`src/rtl/vga_position_decoder_if.sv`:
```
// Pixel-timing receive bus: raster inputs (clk_en/de/vsync) in, decoded coordinates and status out.
interface vga_position_decoder_if #(
  parameter int X_DATA_WIDTH = 10,
  parameter int Y_DATA_WIDTH = 9
);
  logic                    clk_en;
  logic                    de;
  logic                    vsync;
  logic                    pix_valid;
  logic [X_DATA_WIDTH-1:0] x_pos;
  logic [Y_DATA_WIDTH-1:0] y_pos;
  logic                    frame_start;
  logic                    line_err;
  logic                    locked;

  modport master (
    output clk_en, de, vsync,
    input  pix_valid, x_pos, y_pos, frame_start, line_err, locked
  );

  modport slave (
    input  clk_en, de, vsync,
    output pix_valid, x_pos, y_pos, frame_start, line_err, locked
  );
endinterface

```
`src/rtl/vga_position_decoder.sv`:
```
// Rebuilds pixel (x,y) from a de/vsync raster and tracks resolution lock; VGA_POSITION_DECODER_LOCK_CHECK_EN adds per-frame checking.
// Outputs registered one CLK_40 after the enabled sample; no backpressure, the source stalls via clk_en.
module vga_position_decoder #(
  parameter int X_LINE_WIDTH     = 640,
  parameter int Y_LINE_WIDTH     = 480,
  parameter int X_DATA_WIDTH     = $clog2(X_LINE_WIDTH),
  parameter int Y_DATA_WIDTH     = $clog2(Y_LINE_WIDTH),
  parameter bit VSYNC_ACTIVE_LOW = 1'b1
) (
  input  logic                  CLK_40,
  input  logic                  reset_n,
  vga_position_decoder_if.slave bus
);
  localparam logic [X_DATA_WIDTH-1:0] X_LAST = X_DATA_WIDTH'(X_LINE_WIDTH - 1);
  localparam logic [Y_DATA_WIDTH-1:0] Y_LAST = Y_DATA_WIDTH'(Y_LINE_WIDTH - 1);
  localparam logic [Y_DATA_WIDTH:0]   Y_FULL = (Y_DATA_WIDTH + 1)'(Y_LINE_WIDTH);

  logic                    de_q;
  logic                    vs_q;
  logic                    x_ovf;
  logic [Y_DATA_WIDTH:0]   line_cnt;
  logic [X_DATA_WIDTH-1:0] x_pos;
  logic [Y_DATA_WIDTH-1:0] y_pos;
  logic                    pix_valid;
  logic                    frame_start;
  logic                    line_err;
  logic                    locked;

  logic                    vs_now;
  logic                    de_fall;
  logic                    vs_edge;
  logic                    line_bad;
  logic [Y_DATA_WIDTH:0]   line_cnt_fall;

  // line_cnt_fall already includes a line ending this cycle, so a frame
  // closed by a coincident de fall and vsync edge is judged complete.
  always_comb begin
    vs_now        = VSYNC_ACTIVE_LOW ? ~bus.vsync : bus.vsync;
    de_fall       = de_q & ~bus.de;
    vs_edge       = vs_now & ~vs_q;
    line_bad      = (x_pos != X_LAST) | x_ovf;
    line_cnt_fall = line_cnt;
    if (de_fall && (line_cnt != Y_FULL)) begin
      line_cnt_fall = line_cnt + 1'b1;
    end
  end

  always_ff @(posedge CLK_40 or negedge reset_n) begin
    if (!reset_n) begin
      de_q        <= 1'b0;
      vs_q        <= 1'b0;
      x_ovf       <= 1'b0;
      line_cnt    <= '0;
      x_pos       <= '0;
      y_pos       <= '0;
      pix_valid   <= 1'b0;
      frame_start <= 1'b0;
      line_err    <= 1'b0;
    end else begin
      pix_valid   <= 1'b0;
      frame_start <= 1'b0;
      line_err    <= 1'b0;
      if (bus.clk_en) begin
        de_q     <= bus.de;
        vs_q     <= vs_now;
        line_cnt <= vs_edge ? '0 : line_cnt_fall;
        if (bus.de) begin
          pix_valid <= 1'b1;
          y_pos     <= (line_cnt >= Y_FULL) ? Y_LAST : line_cnt[Y_DATA_WIDTH-1:0];
          if (!de_q) begin
            x_pos       <= '0;
            x_ovf       <= 1'b0;
            frame_start <= (line_cnt == '0);
          end else if (x_pos == X_LAST) begin
            x_ovf <= 1'b1;
          end else begin
            x_pos <= x_pos + 1'b1;
          end
        end
        if (de_fall) begin
          line_err <= line_bad;
        end
      end
    end
  end

`ifdef VGA_POSITION_DECODER_LOCK_CHECK_EN
  logic frame_bad;
  logic seen_vsync;
  logic frame_good;

  assign frame_good = (line_cnt_fall == Y_FULL) && !(frame_bad || (de_fall && line_bad));

  // Frames that started before the first vsync edge after reset are never judged.
  always_ff @(posedge CLK_40 or negedge reset_n) begin
    if (!reset_n) begin
      frame_bad  <= 1'b0;
      seen_vsync <= 1'b0;
      locked     <= 1'b0;
    end else begin
      if (line_err) begin
        locked <= 1'b0;
      end else if (bus.clk_en && vs_edge && seen_vsync) begin
        locked <= frame_good;
      end
      if (bus.clk_en) begin
        if (vs_edge) begin
          frame_bad  <= 1'b0;
          seen_vsync <= 1'b1;
        end else if ((bus.de && (line_cnt >= Y_FULL)) || (de_fall && line_bad)) begin
          frame_bad <= 1'b1;
        end
      end
    end
  end
`else
  always_ff @(posedge CLK_40 or negedge reset_n) begin
    if (!reset_n) begin
      locked <= 1'b0;
    end else if (bus.clk_en && vs_edge) begin
      locked <= 1'b1;
    end
  end
`endif

  assign bus.pix_valid   = pix_valid;
  assign bus.x_pos       = x_pos;
  assign bus.y_pos       = y_pos;
  assign bus.frame_start = frame_start;
  assign bus.line_err    = line_err;
  assign bus.locked      = locked;
endmodule

```
`src/flat_wrapper.sv`:
```
// flat-port wrapper written by rule: the top's interface ports become plain ports
module vga_position_decoder_flat 
#(
  parameter int X_LINE_WIDTH     = 640,
  parameter int Y_LINE_WIDTH     = 480,
  parameter int X_DATA_WIDTH     = $clog2(X_LINE_WIDTH),
  parameter int Y_DATA_WIDTH     = $clog2(Y_LINE_WIDTH),
  parameter bit VSYNC_ACTIVE_LOW = 1'b1
)
  (CLK_40, reset_n, bus_clk_en, bus_de, bus_vsync, bus_pix_valid, bus_x_pos, bus_y_pos, bus_frame_start, bus_line_err, bus_locked);
  vga_position_decoder_if #(.X_DATA_WIDTH(X_DATA_WIDTH), .Y_DATA_WIDTH(Y_DATA_WIDTH)) bus_i ();
  input  logic CLK_40;
  input  logic reset_n;
  input wire logic [$bits(bus_i.clk_en)-1:0] bus_clk_en;
  input wire logic [$bits(bus_i.de)-1:0] bus_de;
  input wire logic [$bits(bus_i.vsync)-1:0] bus_vsync;
  output wire logic [$bits(bus_i.pix_valid)-1:0] bus_pix_valid;
  output wire logic [$bits(bus_i.x_pos)-1:0] bus_x_pos;
  output wire logic [$bits(bus_i.y_pos)-1:0] bus_y_pos;
  output wire logic [$bits(bus_i.frame_start)-1:0] bus_frame_start;
  output wire logic [$bits(bus_i.line_err)-1:0] bus_line_err;
  output wire logic [$bits(bus_i.locked)-1:0] bus_locked;
  assign bus_i.clk_en = bus_clk_en;
  assign bus_i.de = bus_de;
  assign bus_i.vsync = bus_vsync;
  assign bus_pix_valid = bus_i.pix_valid;
  assign bus_x_pos = bus_i.x_pos;
  assign bus_y_pos = bus_i.y_pos;
  assign bus_frame_start = bus_i.frame_start;
  assign bus_line_err = bus_i.line_err;
  assign bus_locked = bus_i.locked;
  vga_position_decoder #(.X_LINE_WIDTH(X_LINE_WIDTH), .Y_LINE_WIDTH(Y_LINE_WIDTH), .X_DATA_WIDTH(X_DATA_WIDTH), .Y_DATA_WIDTH(Y_DATA_WIDTH), .VSYNC_ACTIVE_LOW(VSYNC_ACTIVE_LOW)) u_core (.CLK_40(CLK_40), .reset_n(reset_n), .bus(bus_i));
endmodule
```
`config.mk`:
```
export PLATFORM = ihp-sg13g2
export DESIGN_NAME = vga_position_decoder_flat
export DESIGN_NICKNAME = d
export VERILOG_FILES = /design/src/rtl/vga_position_decoder_if.sv /design/src/rtl/vga_position_decoder.sv /design/src/flat_wrapper.sv
export SDC_FILE = /design/constraint.sdc
export NUM_CORES = 1
export LEC_CHECK = 0
export ABC_CLOCK_PERIOD_IN_PS = 3010
export BUFFER_PORTS_ARGS = -buffer_cell sg13g2_buf_4
export CAP_MARGIN = 30
export CORE_MARGIN = 18
export CORE_UTILIZATION = 60
export CTS_CLUSTER_DIAMETER = 30
export DETAILED_ROUTE_END_ITERATION = 12
export GPL_ROUTABILITY_DRIVEN = 1
export HOLD_SLACK_MARGIN = 0.12
export PLACE_DENSITY_LB_ADDON = 0.05
export SYNTH_ARGS = -nofsm -noshare
export SYNTH_HDL_FRONTEND = slang
export SYNTH_SLANG_ARGS = --single-unit
```
`constraint.sdc`:
```
create_clock -name CLK_40 -period 3.01 [get_ports CLK_40]
set_clock_uncertainty 0.05 [all_clocks]
set_input_delay 0.1505 -clock CLK_40 [delete_from_list [all_inputs] [get_ports CLK_40]]
set_output_delay 0.1505 -clock CLK_40 [all_outputs]
set_load 0.02 [all_outputs]
```
* Word-level counts from Yosys, hierarchy flattened *
Cells that the tools add are included.

storage, ports and cells
  flip-flop bits (word level) = 36
  bits of input ports = 5
  output and inout port bits = 23
  word-level logic and storage cells = 46

operators by class
  add/subtract/negate cells = 2
  magnitude comparators = 1
  equal/unequal tests = 5
  mux-type cells = 14
  bitwise operators = 6
  reduce and logical (&&, ||, !) cells = 8

operator list
  kind                                                                                  count
  10-bit 2-to-1 mux                                                                     4
  10-bit by 1-bit adder with 10-bit output, second input constant                       2
  10-bit == test, second input constant                                                 1
  10-bit by 9-bit greater-or-equal comparator with 1-bit output, second input constant  1
  10-bit logical NOT                                                                    1
  10-bit != test, second input constant                                                 1
  10-bit by 9-bit != test with 1-bit output, second input constant                      1
  1-bit 2-to-1 mux                                                                      9
  9-bit 2-to-1 mux                                                                      1
  3-bit AND reduction                                                                   2
  2-bit != test, second input constant                                                  2
  2-bit AND reduction                                                                   2
  1-bit NOT                                                                             3
  1-bit AND                                                                             2
  1-bit logical AND                                                                     2
  2-bit nonzero test                                                                    1
  1-bit bitwise OR                                                                      1

* Logic depth before layout (Yosys ltp) *
Gate-level depths: netlist of run 1.

  depth after elaboration = 5
  gate-level depth with buffers = 6

* Worst setup path after synthesis of run 1 *
No wires, ideal clock.

  path kind = register -> register
  from = register u_core.x_pos[0] (netlist: u_core.bus.x_pos[0])
  to = register u_core.x_pos[4] (netlist: u_core.bus.x_pos[4])
  arrival time = 1,026 ps
  required time = 2,836 ps
  slack = 1,811 ps
  stages on the path, launching flop included = 6
  path buffers = 0
  clock period less this slack = 1,199 ps
  cell sequence = dfrbpq_1 and4_2 and4_2 nor2b_2 o21ai_1 a21oi_1

on the way
  longest elaborated chain between the ends = 3
  elaborated cells between the ends (all ways) = 6
  those cells by class = add/sub (1); eq/ne (2); mux (2); reduce/logical (1)

ends and longest elaborated chain
  item                                                                               line                                                    source
  start: declaration                                                                 vga_position_decoder.sv:22                              logic [X_DATA_WIDTH-1:0] x_pos;
  start signal: assignment                                                           vga_position_decoder.sv:77                              x_pos <= x_pos + 1'b1;
  10-bit by 1-bit adder with 10-bit output / 10-bit == test (equally long branches)  vga_position_decoder.sv:77, vga_position_decoder.sv:74
  10-bit 2-to-1 mux / 2-bit != test (equally long branches)                          -
  10-bit 2-to-1 mux / 3-bit AND reduction (equally long branches)                    -

Parallel ways exist; a longest one is shown, timed or not. The select of a mux whose other input is x is not followed.
A chain may end at the register's enable or synchronous reset.

* Worst setup path after layout of run 1 *
  from = input bus_clk_en
  to = register u_core.x_pos[7] (netlist: u_core.bus.x_pos[7])

on the way
  longest elaborated chain between the ends = 1

ends and longest elaborated chain
  item                                  line                source
  start: declaration                    flat_wrapper.sv:14  input wire logic [$bits(bus_i.clk_en)-1:0] bus_clk_en;
  3-bit AND reduction (no source line)  -

Every way passes these cells.

==> flow_summary.json, run 1 <==
{
  "status": "completed",
  "yosys_warnings": 1,
  "critical_path.max_stage_delay_ns": 0.35,
  "power.density_mw_per_mm2": 289,
  "setup_tns_ns": 0,
  "drc_errors": 0,
  "placed_area_sq_mm": 0.00361,
  "drtAntennaViolNets": 0,
  "ys_types": 26,
  "cts_buffers": 9,
  "stdcell_area_sq_mm": 0.00382,
  "syn_nets": 196,
  "cp_common_cell": "buf_1",
  "slowest_stage": "dlygate4sd3_1",
  "cp-end-kind": "flip-flop",
  "syn_area_sq_mm": 0.00316,
  "routed_via_density": 6.72,
  "cp.required_ns": 3.07,
  "vdd_drop_max_uv": 3800,
  "clkTransAtPathRegs_ns": 0.04,
  "root_buffer": "buf_4",
  "arrival_ns": 1.55,
  "place_hpwl_microns": 4600,
  "yosysTopAreaCell": "dfrbpq_1",
  "grt_pass1_vias": 1518,
  "cts_num_sinks": 36,
  "syn_inst": 191,
  "cts_buffer_depth": 2,
  "io_buffers": 27,
  "synth-seq-cells": 36,
  "floorplan.initialDensity": 0.645,
  "path_cells": "dlygate4sd3_1 > buf_4 > buf_1 > nand2_2 > inv_1 > buf_1 > nand2_1 > nor3_1 > a21o_1",
  "fmaxAchievable_ghz": 0.669,
  "die-area_sq_mm": 0.0118,
  "core_area_sq_mm": 0.00490,
  "track_usage": 0.0745,
  "rows": 18,
  "synth.top_cells.by_area": "dfrbpq_1 (56%), o21ai_1 (8.9%), a21o_1 (4.0%), inv_1 (3.6%), nand2_1 (3.4%)",
  "avgRoutedWirePerCell_microns": 24.8,
  "mostFrequentLayoutCells": "buf_4 (36), dfrbpq_1 (36), o21ai_1 (31)",
  "tap_cells": 0,
  "die_w_microns": 109,
  "nets": 246,
  "grt_start_max_net_pins": 9,
  "critPathKind": "primary input to flip-flop",
  "cts_max_level": 3,
  "drv_fanout": 0,
  "antenna_found_initial": 0,
  "tightest_slew_ns": 0.423,
  "finalHoldViolCount": 0,
  "postCtsResizedCells": 0,
  "clk_latency_ns": 0.22,
  "syn_to_final_growth_pct": 21.0,
  "postCtsSetupBuffers": 0,
  "rsz0062_at_grt": "no",
  "drt-initial-drc-count": 172,
  "vias": 1633,
  "diodes": 0,
  "finalSetupViolations": 0,
  "fin_crit_sh": 0.497,
  "leakage_nw": 94.8,
  "drive_gt1_frac": 0.169,
  "grt_pass1_wl_microns": 9990,
  "die_h_microns": 109,
  "drt_wl_total_microns": 6030,
  "pin_count": 28,
  "final.min_clock_period_ns": 1.50,
  "slew_headroom": 0.831,
  "yosysTopAreaCellShare": 0.558,
  "gp_routability_congestion": 0.485,
  "dr.pass1.iters": 4,
  "worstHoldPathType": "flip-flop to flip-flop",
  "final_core_util": 0.781,
  "cp_max_fo": 7,
  "grt-ovfl-total": 0,
  "drv_cap": 0,
  "cts_tree": "done",
  "final_max_slew_viol_count": 0,
  "n_fill_cell": 204,
  "start_kind": "primary input",
  "synth_area_per_cell_sq_um": 16.5,
  "yosysSeqAreaShare": 0.558,
  "hold-worst-slack_ns": 0.244
}
## layout make-up
class	count	area (sq um)	area share
clock buffers	9	131	0.0342
clock inverters	4	21.8	0.00569
inverters	21	114	0.0299
multi-input cells	129	1240	0.325
flip-flops and latches	36	1760	0.461
repair buffers	44	552	0.144
## layer usage
metal,share of wire,vias to the layer above,routed length (microns),track usage
Metal3,0.40,77,2400,0.102
Metal1,-,803,-,-
Metal5,0,-,0,0
Metal2,0.55,753,3290,0.211
Metal4,0.057,0,345,0
## critical path, delay by kind of cell
family | cells | cell delay (ns)
compound gates | 1 | 0.10
buf+inv | 5 | 0.89
simple gates | 3 | 0.42
## stage by stage
step | setup WS, ns | instances | total power [mW]
after floorplan | 1.81 | 191 | 0.807
after global placement | 1.76 | 226 | 0.875
after detailed placement | 1.68 | 226 | 0.883
after CTS | 1.54 | 243 | 1.11
after global routing | 1.44 | 243 | 1.15
final | 1.51 | 243 | 1.11
## flip-flops by register name, indices dropped and copies added (netlist names)
| signal | count |
|---|---|
| u_core.vs_q | 1 |
| u_core.bus.frame_start | 1 |
| u_core.bus.line_err | 1 |
| u_core.bus.x_pos | 10 |
| u_core.bus.locked | 1 |
| u_core.de_q | 1 |
| u_core.bus.pix_valid | 1 |
| u_core.bus.y_pos | 9 |
| u_core.x_ovf | 1 |
| u_core.line_cnt | 10 |
## synthesized netlist by cell type
| cell | count |
|---|---|
| and2_1 | 4 |
| nand2_1 | 15 |
| nor2b_1 | 1 |
| inv_1 | 21 |
| nand3_1 | 9 |
| or3_2 | 1 |
| a21oi_1 | 11 |
| or3_1 | 2 |
| a21o_1 | 10 |
| nor3_1 | 8 |
| a22oi_1 | 8 |
| nand4_1 | 3 |
| dfrbpq_1 | 36 |
| and3_1 | 2 |
| buf_1 | 3 |
| and4_2 | 2 |
| nor4_1 | 4 |
| nor2b_2 | 1 |
| o21ai_1 | 31 |
| nand2b_1 | 3 |
| or2_1 | 1 |
| mux2_1 | 1 |
| nand2_2 | 1 |
| or4_1 | 1 |
| nor2_1 | 10 |
| buf_2 | 2 |
## repair_timing
item                                   CTS  global route
endpoints found under the hold margin    5             0
hold buffers                             4             0
setup endpoints to repair                0             0
## final timing paths
path,from,endpoint,slack [ns],depth (start not counted)
worst max-delay path,bus_clk_en,u_core.bus.x_pos[7],1.51,9
max in group asynchronous,reset_n,u_core.bus.line_err,1.76,5
min in group asynchronous,reset_n,u_core.line_cnt[0],0.43,2
worst min register to register,u_core.bus.locked,u_core.bus.locked,0.24,1
worst min-delay path,u_core.bus.locked,u_core.bus.locked,0.24,1
worst max register to register,u_core.line_cnt[0],u_core.line_cnt[6],1.64,5
## cell families (layout without fill, tap and decap cells)
family | count (synthesis) | count (layout) | synth area share
flops | 36 | 36 | 0.558
buf+inv | 26 | 78 | 0.0488
simple gates | 68 | 68 | 0.199
mux | 1 | 1 | 0.00574
compound gates | 60 | 60 | 0.188
## power by group
group          internal [mW]  switching (mW)
combinational         0.0648          0.0815
clock                  0.113           0.113
sequential             0.701          0.0319
total                  0.879           0.226
(Power assumes the default switching activity.)
==> inputs of run 2 (changes only) <==
--- a/config.mk
+++ b/config.mk
@@ -5,11 +5,12 @@
 export SDC_FILE = /design/constraint.sdc
 export NUM_CORES = 1
 export LEC_CHECK = 0
-export ABC_CLOCK_PERIOD_IN_PS = 3010
+export ABC_AREA = 1
+export ABC_CLOCK_PERIOD_IN_PS = 1500
 export BUFFER_PORTS_ARGS = -buffer_cell sg13g2_buf_4
 export CAP_MARGIN = 30
 export CORE_MARGIN = 18
-export CORE_UTILIZATION = 60
+export CORE_UTILIZATION = 56
 export CTS_CLUSTER_DIAMETER = 30
 export DETAILED_ROUTE_END_ITERATION = 12
 export GPL_ROUTABILITY_DRIVEN = 1
==> constraint.sdc (replaced) <==
create_clock -name CLK_40 -period 1.5 [get_ports CLK_40]
set_clock_uncertainty 0.05 [all_clocks]
set_input_delay 0.075 -clock CLK_40 [delete_from_list [all_inputs] [get_ports CLK_40]]
set_output_delay 0.075 -clock CLK_40 [all_outputs]
set_load 0.02 [all_outputs]
==> run 2 against run 1 <==
Against the previous run:
- synthesized area down 0.29%
- largest cell class unchanged
- count of clock-buffer cells in the layout unchanged
- register-to-register slack worse by 1.5 ns
- sequential share of layout area down 0.30 points
- non-clock buffer count down 1
- total power up 100%
- setup slack worse by 1.3 ns
- wire length down 11%
- critical endpoint is now u_core.line_cnt[2]
- combinational power up 110%
==> flow_summary.json, run 2 <==
{
  "status": "completed",
  "root_buffer": "buf_4",
  "critical_path.max_stage_delay_ns": 0.22,
  "slew_headroom": 0.886,
  "ys_types": 24,
  "combPwrFrac": 0.135,
  "core_area_sq_mm": 0.00534,
  "clk_latency_ns": 0.22,
  "vdd_drop_max_uv": 4350,
  "pin_count": 28,
  "power.density_mw_per_mm2": 577,
  "place_hpwl_microns": 4230,
  "cts_num_sinks": 36,
  "synth_ff_type": "dfrbpq_1",
  "worstHoldPathType": "flip-flop to flip-flop",
  "dr.pass1.iters": 4,
  "synth_area_per_cell_sq_um": 15.3,
  "vias": 1498,
  "drive_gt1_frac": 0.177,
  "track_usage": 0.0643,
  "tap_cells": 0,
  "yosysTopAreaCellShare": 0.560,
  "grt_pass1_wl_microns": 8910,
  "path_cells": "inv_1 > nor4_2 > nand3_1 > nand2_1 > nand2_1 > buf_1 > o21ai_1 > nor2b_1",
  "routed_via_density": 5.76,
  "syn_nets": 211,
  "hold-worst-slack_ns": 0.250,
  "cp_common_cell": "nand2_1",
  "crit_buf_inv": 2,
  "cts_buffers": 9,
  "drv_cap": 0,
  "drc_errors": 0,
  "die-area_sq_mm": 0.0123,
  "die_w_microns": 111,
  "syn_inst": 206,
  "placed_cells": 239,
  "grt-ovfl-total": 0,
  "drt-initial-drc-count": 83,
  "yosysTopAreaCell": "dfrbpq_1",
  "arrival_ns": 1.36,
  "netlist_top_cells_count": "inv_1 (38), dfrbpq_1 (36), nand2_1 (31), nor2_1 (20), o21ai_1 (15)",
  "nets": 263,
  "layout_commonest_cell": "inv_1",
  "final.min_clock_period_ns": 1.32,
  "final_max_slew_viol_count": 0,
  "critPathKind": "flip-flop to flip-flop",
  "synth.top_cells.by_area": "dfrbpq_1 (56%), nand2_1 (7.1%), inv_1 (6.6%), nor2_1 (4.6%), o21ai_1 (4.3%)",
  "yosysSeqAreaShare": 0.560,
  "slowest_stage": "nor4_2",
  "worst-path-stages": 8,
  "switching_share": 0.195,
  "finalHoldViolCount": 0,
  "cts_max_level": 3,
  "drv_fanout": 0,
  "rows": 19,
  "fmaxAchievable_ghz": 0.758,
  "finalSetupViolations": 0,
  "syn_to_final_growth_pct": 22.2,
  "rsz0062_at_grt": "no",
  "cp.required_ns": 1.54,
  "clkPwrFrac": 0.201,
  "mostFrequentLayoutCells": "inv_1 (42), buf_4 (36), dfrbpq_1 (36)",
  "worstHoldPathCells": 2,
  "leakage_nw": 119,
  "die_h_microns": 111,
  "fin_crit_sh": 0.879,
  "io_buffers": 27,
  "avgRoutedWirePerCell_microns": 20.7,
  "reg_top3": "u_core.bus.x_pos (10), u_core.line_cnt (10), u_core.bus.y_pos (9)",
  "pwr-share-seq": 0.663,
  "grt_start_max_net_pins": 9,
  "yosys_warnings": 1,
  "reg2regPathDepth": 8,
  "tightest_slew_ns": 0.287,
  "synth-seq-cells": 36,
  "cp-end-kind": "flip-flop",
  "setup_tns_ns": 0,
  "synth.most_common_cell": "inv_1",
  "drt_wl_total_microns": 5390,
  "grt_pass1_vias": 1550,
  "gp_routability_congestion": 0.481,
  "clkTransAtPathRegs_ns": 0.04,
  "drtAntennaViolNets": 0,
  "start_kind": "flip-flop",
  "diodes": 0,
  "final_cells": 260,
  "syn_area_sq_mm": 0.00315,
  "antenna_found_initial": 0,
  "p_switching_mw": 0.434,
  "n_fill_cell": 241,
  "crit_family": "simple AND/OR/NAND/NOR gates",
  "internal_power_mw": 1.79,
  "cp_max_fo": 6,
  "total_power_mw": 2.22,
  "floorplan.initialDensity": 0.590,
  "cts_tree": "done",
  "cts_buffer_depth": 2
}
-- run 2: worst reg2reg max path, delay by kind of cell (launching register included) --
kind	cells	stage delay [ns]
and+or+nand+nor	5	0.63
buffers and inverters	2	0.25
AOI/OAI and AO/OA	1	0.07
DFF	1	0.21
-- run 2: per-layer routing --
metal / vias up / GRT usage / routed length, microns
Metal5: - / 0 / 0
Metal4: 0 / 0 / 123
Metal1: 797 / - / -
Metal2: 663 / 0.149 / 2540
Metal3: 38 / 0.113 / 2730
-- run 2: cells by family after synthesis --
logic type             share of synthesized area
AND/OR/NAND/NOR                            0.261
buffers and inverters                     0.0731
flip-flops                                 0.560
AO/OA/AOI/OAI                             0.0966
XOR/XNOR                                 0.00921
-- run 2: layout make-up --
type                    count  area [sq um]  share of cell area
clock inverters             4          21.8             0.00566
multi-input cells         129          1160               0.301
flip-flops and latches     36          1760               0.458
repair buffers             43           562               0.146
inverters                  39           214              0.0556
clock buffers               9           131              0.0339
-- run 2: what timing repair did --
item	in CTS	in global routing
setup buffers	0	2
hold endpoints to repair	8	0
hold buffers	6	0
setup endpoints to repair	0	1
gates resized for setup	0	0
-- run 2: per-stage QoR --
step	area (sq um)	worst slack (ns)	utilization
2_1_floorplan	3150	0.292	-
3_3_place_gp	3590	0.270	0.671
3_5_place_dp	3590	0.182	0.671
4_1_cts	3840	0.160	0.718
5_1_grt	3850	0.0310	0.721
6_report	3850	0.181	0.721
-- run 2: final timing paths --
check                                        start  slack, ns             endpoint
worst min-delay path                  u_core.x_ovf       0.25  u_core.bus.line_err
min in group asynchronous                  reset_n       0.37          u_core.vs_q
max in group asynchronous                  reset_n       0.61  u_core.bus.y_pos[7]
worst max-delay path            u_core.line_cnt[6]       0.18   u_core.line_cnt[2]
worst min register to register        u_core.x_ovf       0.25  u_core.bus.line_err
worst max register to register  u_core.line_cnt[6]       0.18   u_core.line_cnt[2]
-- run 2: power groups by stage --
stage | logic (mW) | clock network [mW] | registers (mW)
floorplan | 0.125 | 0 | 1.51
global placement | 0.286 | 0 | 1.48
detailed placement | 0.291 | 0 | 1.49
CTS | 0.304 | 0.454 | 1.47
global route | 0.330 | 0.492 | 1.48
finish | 0.301 | 0.448 | 1.47
==> inputs of run 3 (changes only) <==
--- a/config.mk
+++ b/config.mk
@@ -6,11 +6,11 @@
 export NUM_CORES = 1
 export LEC_CHECK = 0
 export ABC_AREA = 1
-export ABC_CLOCK_PERIOD_IN_PS = 1500
+export ABC_CLOCK_PERIOD_IN_PS = 1550
 export BUFFER_PORTS_ARGS = -buffer_cell sg13g2_buf_4
 export CAP_MARGIN = 30
 export CORE_MARGIN = 18
-export CORE_UTILIZATION = 56
+export CORE_UTILIZATION = 60
 export CTS_CLUSTER_DIAMETER = 30
 export DETAILED_ROUTE_END_ITERATION = 12
 export GPL_ROUTABILITY_DRIVEN = 1
==> constraint.sdc (replaced) <==
create_clock -name CLK_40 -period 1.55 [get_ports CLK_40]
set_clock_uncertainty 0.05 [all_clocks]
set_input_delay 0.0775 -clock CLK_40 [delete_from_list [all_inputs] [get_ports CLK_40]]
set_output_delay 0.0775 -clock CLK_40 [all_outputs]
set_load 0.02 [all_outputs]
==> run 3 against run 2 <==
Against the previous run:
- count of clock-buffer cells in the layout unchanged
- via count is 3.3% higher
- final cell count is 0.38% lower
- non-clock buffer count fell by 1
- fmax down 8.3%
- total power down 2.6%
- critical endpoint is now u_core.bus.x_pos[2]
- die area down 4.5%
- utilization rose by 6.4 points
- hold slack worse by 0.0072 ns
- largest cell class unchanged
==> flow_summary.json, run 3 (same netlist as run 2, synthesis figures left out) <==
{
  "final_cells": 259,
  "clk_latency_ns": 0.22,
  "placed_cells": 240,
  "worstHoldPathType": "flip-flop to flip-flop",
  "grt_pass1_wl_microns": 9400,
  "antenna_found_initial": 0,
  "postCtsSetupBuffers": 0,
  "floorplan.initialDensity": 0.643,
  "total_power_mw": 2.17,
  "routed_via_density": 5.97,
  "final_max_slew_viol_count": 0,
  "finalSetupViolations": 0,
  "cp-end-kind": "flip-flop",
  "io_buffers": 27,
  "setup_tns_ns": 0,
  "cts_max_level": 3,
  "start_kind": "flip-flop",
  "cts_num_sinks": 36,
  "grt_pass1_vias": 1559,
  "rsz0062_at_grt": "no",
  "track_usage": 0.0720,
  "layout_commonest_cell": "inv_1",
  "power.density_mw_per_mm2": 563,
  "cp.required_ns": 1.58,
  "vias": 1547,
  "drv_fanout": 0,
  "gp_routability_congestion": 0.480,
  "min_to": "u_core.bus.frame_start",
  "path_cells": "nand2_2 > nor3_2 > nand3_1 > nor2_2 > nand3_1 > nand2_2 > nand2_1 > o21ai_1",
  "cts_tree": "done",
  "avgRoutedWirePerCell_microns": 22.5,
  "seqCellArea_sq_mm": 0.00176,
  "grt-ovfl-total": 0,
  "crit_family": "simple AND/OR/NAND/NOR gates",
  "rows": 18,
  "fmaxAchievable_ghz": 0.695,
  "fin_crit_sh": 0.928,
  "drt-initial-drc-count": 77,
  "crit_buf_inv": 0,
  "diodes": 0,
  "leakage_nw": 91.7,
  "pin_count": 28,
  "syn_to_final_growth_pct": 22.0,
  "arrival_ns": 1.47,
  "critical_path.max_stage_delay_ns": 0.24,
  "cts_buffer_depth": 2,
  "finalHoldViolCount": 0,
  "dr.pass1.iters": 4,
  "tap_cells": 0,
  "drtAntennaViolNets": 0,
  "worstHoldPathCells": 1,
  "root_buffer": "buf_4",
  "multiInputGateArea_sq_mm": 0.00116,
  "place_hpwl_microns": 4540,
  "status": "completed",
  "critPathKind": "flip-flop to flip-flop",
  "final.min_clock_period_ns": 1.44,
  "reg2regPathDepth": 8,
  "die-area_sq_mm": 0.0118,
  "die_h_microns": 108,
  "holdCritStartpoint": "u_core.line_cnt[7]",
  "n_fill_cell": 206,
  "tightest_slew_ns": 0.243,
  "drv_cap": 0,
  "nets": 262,
  "slew_headroom": 0.903,
  "cp_max_fo": 7,
  "r2r_slack_ns": 0.11,
  "cts_buffers": 9,
  "vdd_drop_max_uv": 3090,
  "reg2reg_to": "u_core.bus.x_pos[2]",
  "drc_errors": 0,
  "drt_wl_total_microns": 5830,
  "mostFrequentLayoutCells": "inv_1 (42), buf_4 (36), dfrbpq_1 (36)",
  "clkTransAtPathRegs_ns": 0.04,
  "die_w_microns": 108,
  "slowest_stage": "dfrbpq_1",
  "drive_gt1_frac": 0.181,
  "core_area_sq_mm": 0.00490,
  "reg_top3": "u_core.bus.x_pos (10), u_core.line_cnt (10), u_core.bus.y_pos (9)",
  "grt_start_max_net_pins": 9,
  "reg2reg_from": "u_core.bus.x_pos[0]"
}
run 3: routing by layer:
metal / track usage / wire length [microns] / vias to the layer above
Metal4: 0.00121 / 158 / 4
Metal5: 0 / 9 / -
Metal3: 0.117 / 2760 / 41
Metal2: 0.178 / 2900 / 707
Metal1: - / - / 795
run 3: worst max path at each step:
| stage | start | end | slack (ns) | cells after the start |
|---|---|---|---|---|
| 2_1_floorplan | u_core.bus.x_pos[0] | u_core.bus.x_pos[5] | 0.34 | 8 |
| 3_3_place_gp | u_core.line_cnt[6] | u_core.line_cnt[0] | 0.22 | 9 |
| 3_5_place_dp | u_core.bus.x_pos[0] | u_core.bus.x_pos[2] | 0.17 | 8 |
| 4_1_cts | u_core.bus.x_pos[0] | u_core.bus.x_pos[2] | 0.15 | 8 |
| 5_1_grt | u_core.line_cnt[6] | u_core.line_cnt[0] | 0.03 | 9 |
| 6_report | u_core.bus.x_pos[0] | u_core.bus.x_pos[2] | 0.11 | 8 |
run 3: cell type report:
type,count,area share
repair buffers,42,0.145
clock inverters,4,0.00566
inverters,39,0.0557
flip-flops and latches,36,0.459
multi-input cells,129,0.301
clock buffers,9,0.0340
run 3: through the flow:
stage	setup slack [ns]	hold slack, ns	util	instance area, sq um
final	0.112	0.243	0.785	3840
after global routing	0.0293	0.255	0.785	3840
after CTS	0.146	0.240	0.785	3840
after detailed placement	0.169	0.192	0.734	3590
after global placement	0.225	0.189	0.734	3590
after floorplan	0.342	0.109	-	3150
run 3: power by group:
part / internal [mW] / switching, mW
Clock: 0.220 / 0.217
Combinational: 0.135 / 0.164
Sequential: 1.38 / 0.0532
Total: 1.73 / 0.434
run 3: timing repair:
item	CTS	global route
resized for setup	0	0
endpoints found under the hold margin	9	0
hold buffers	6	0
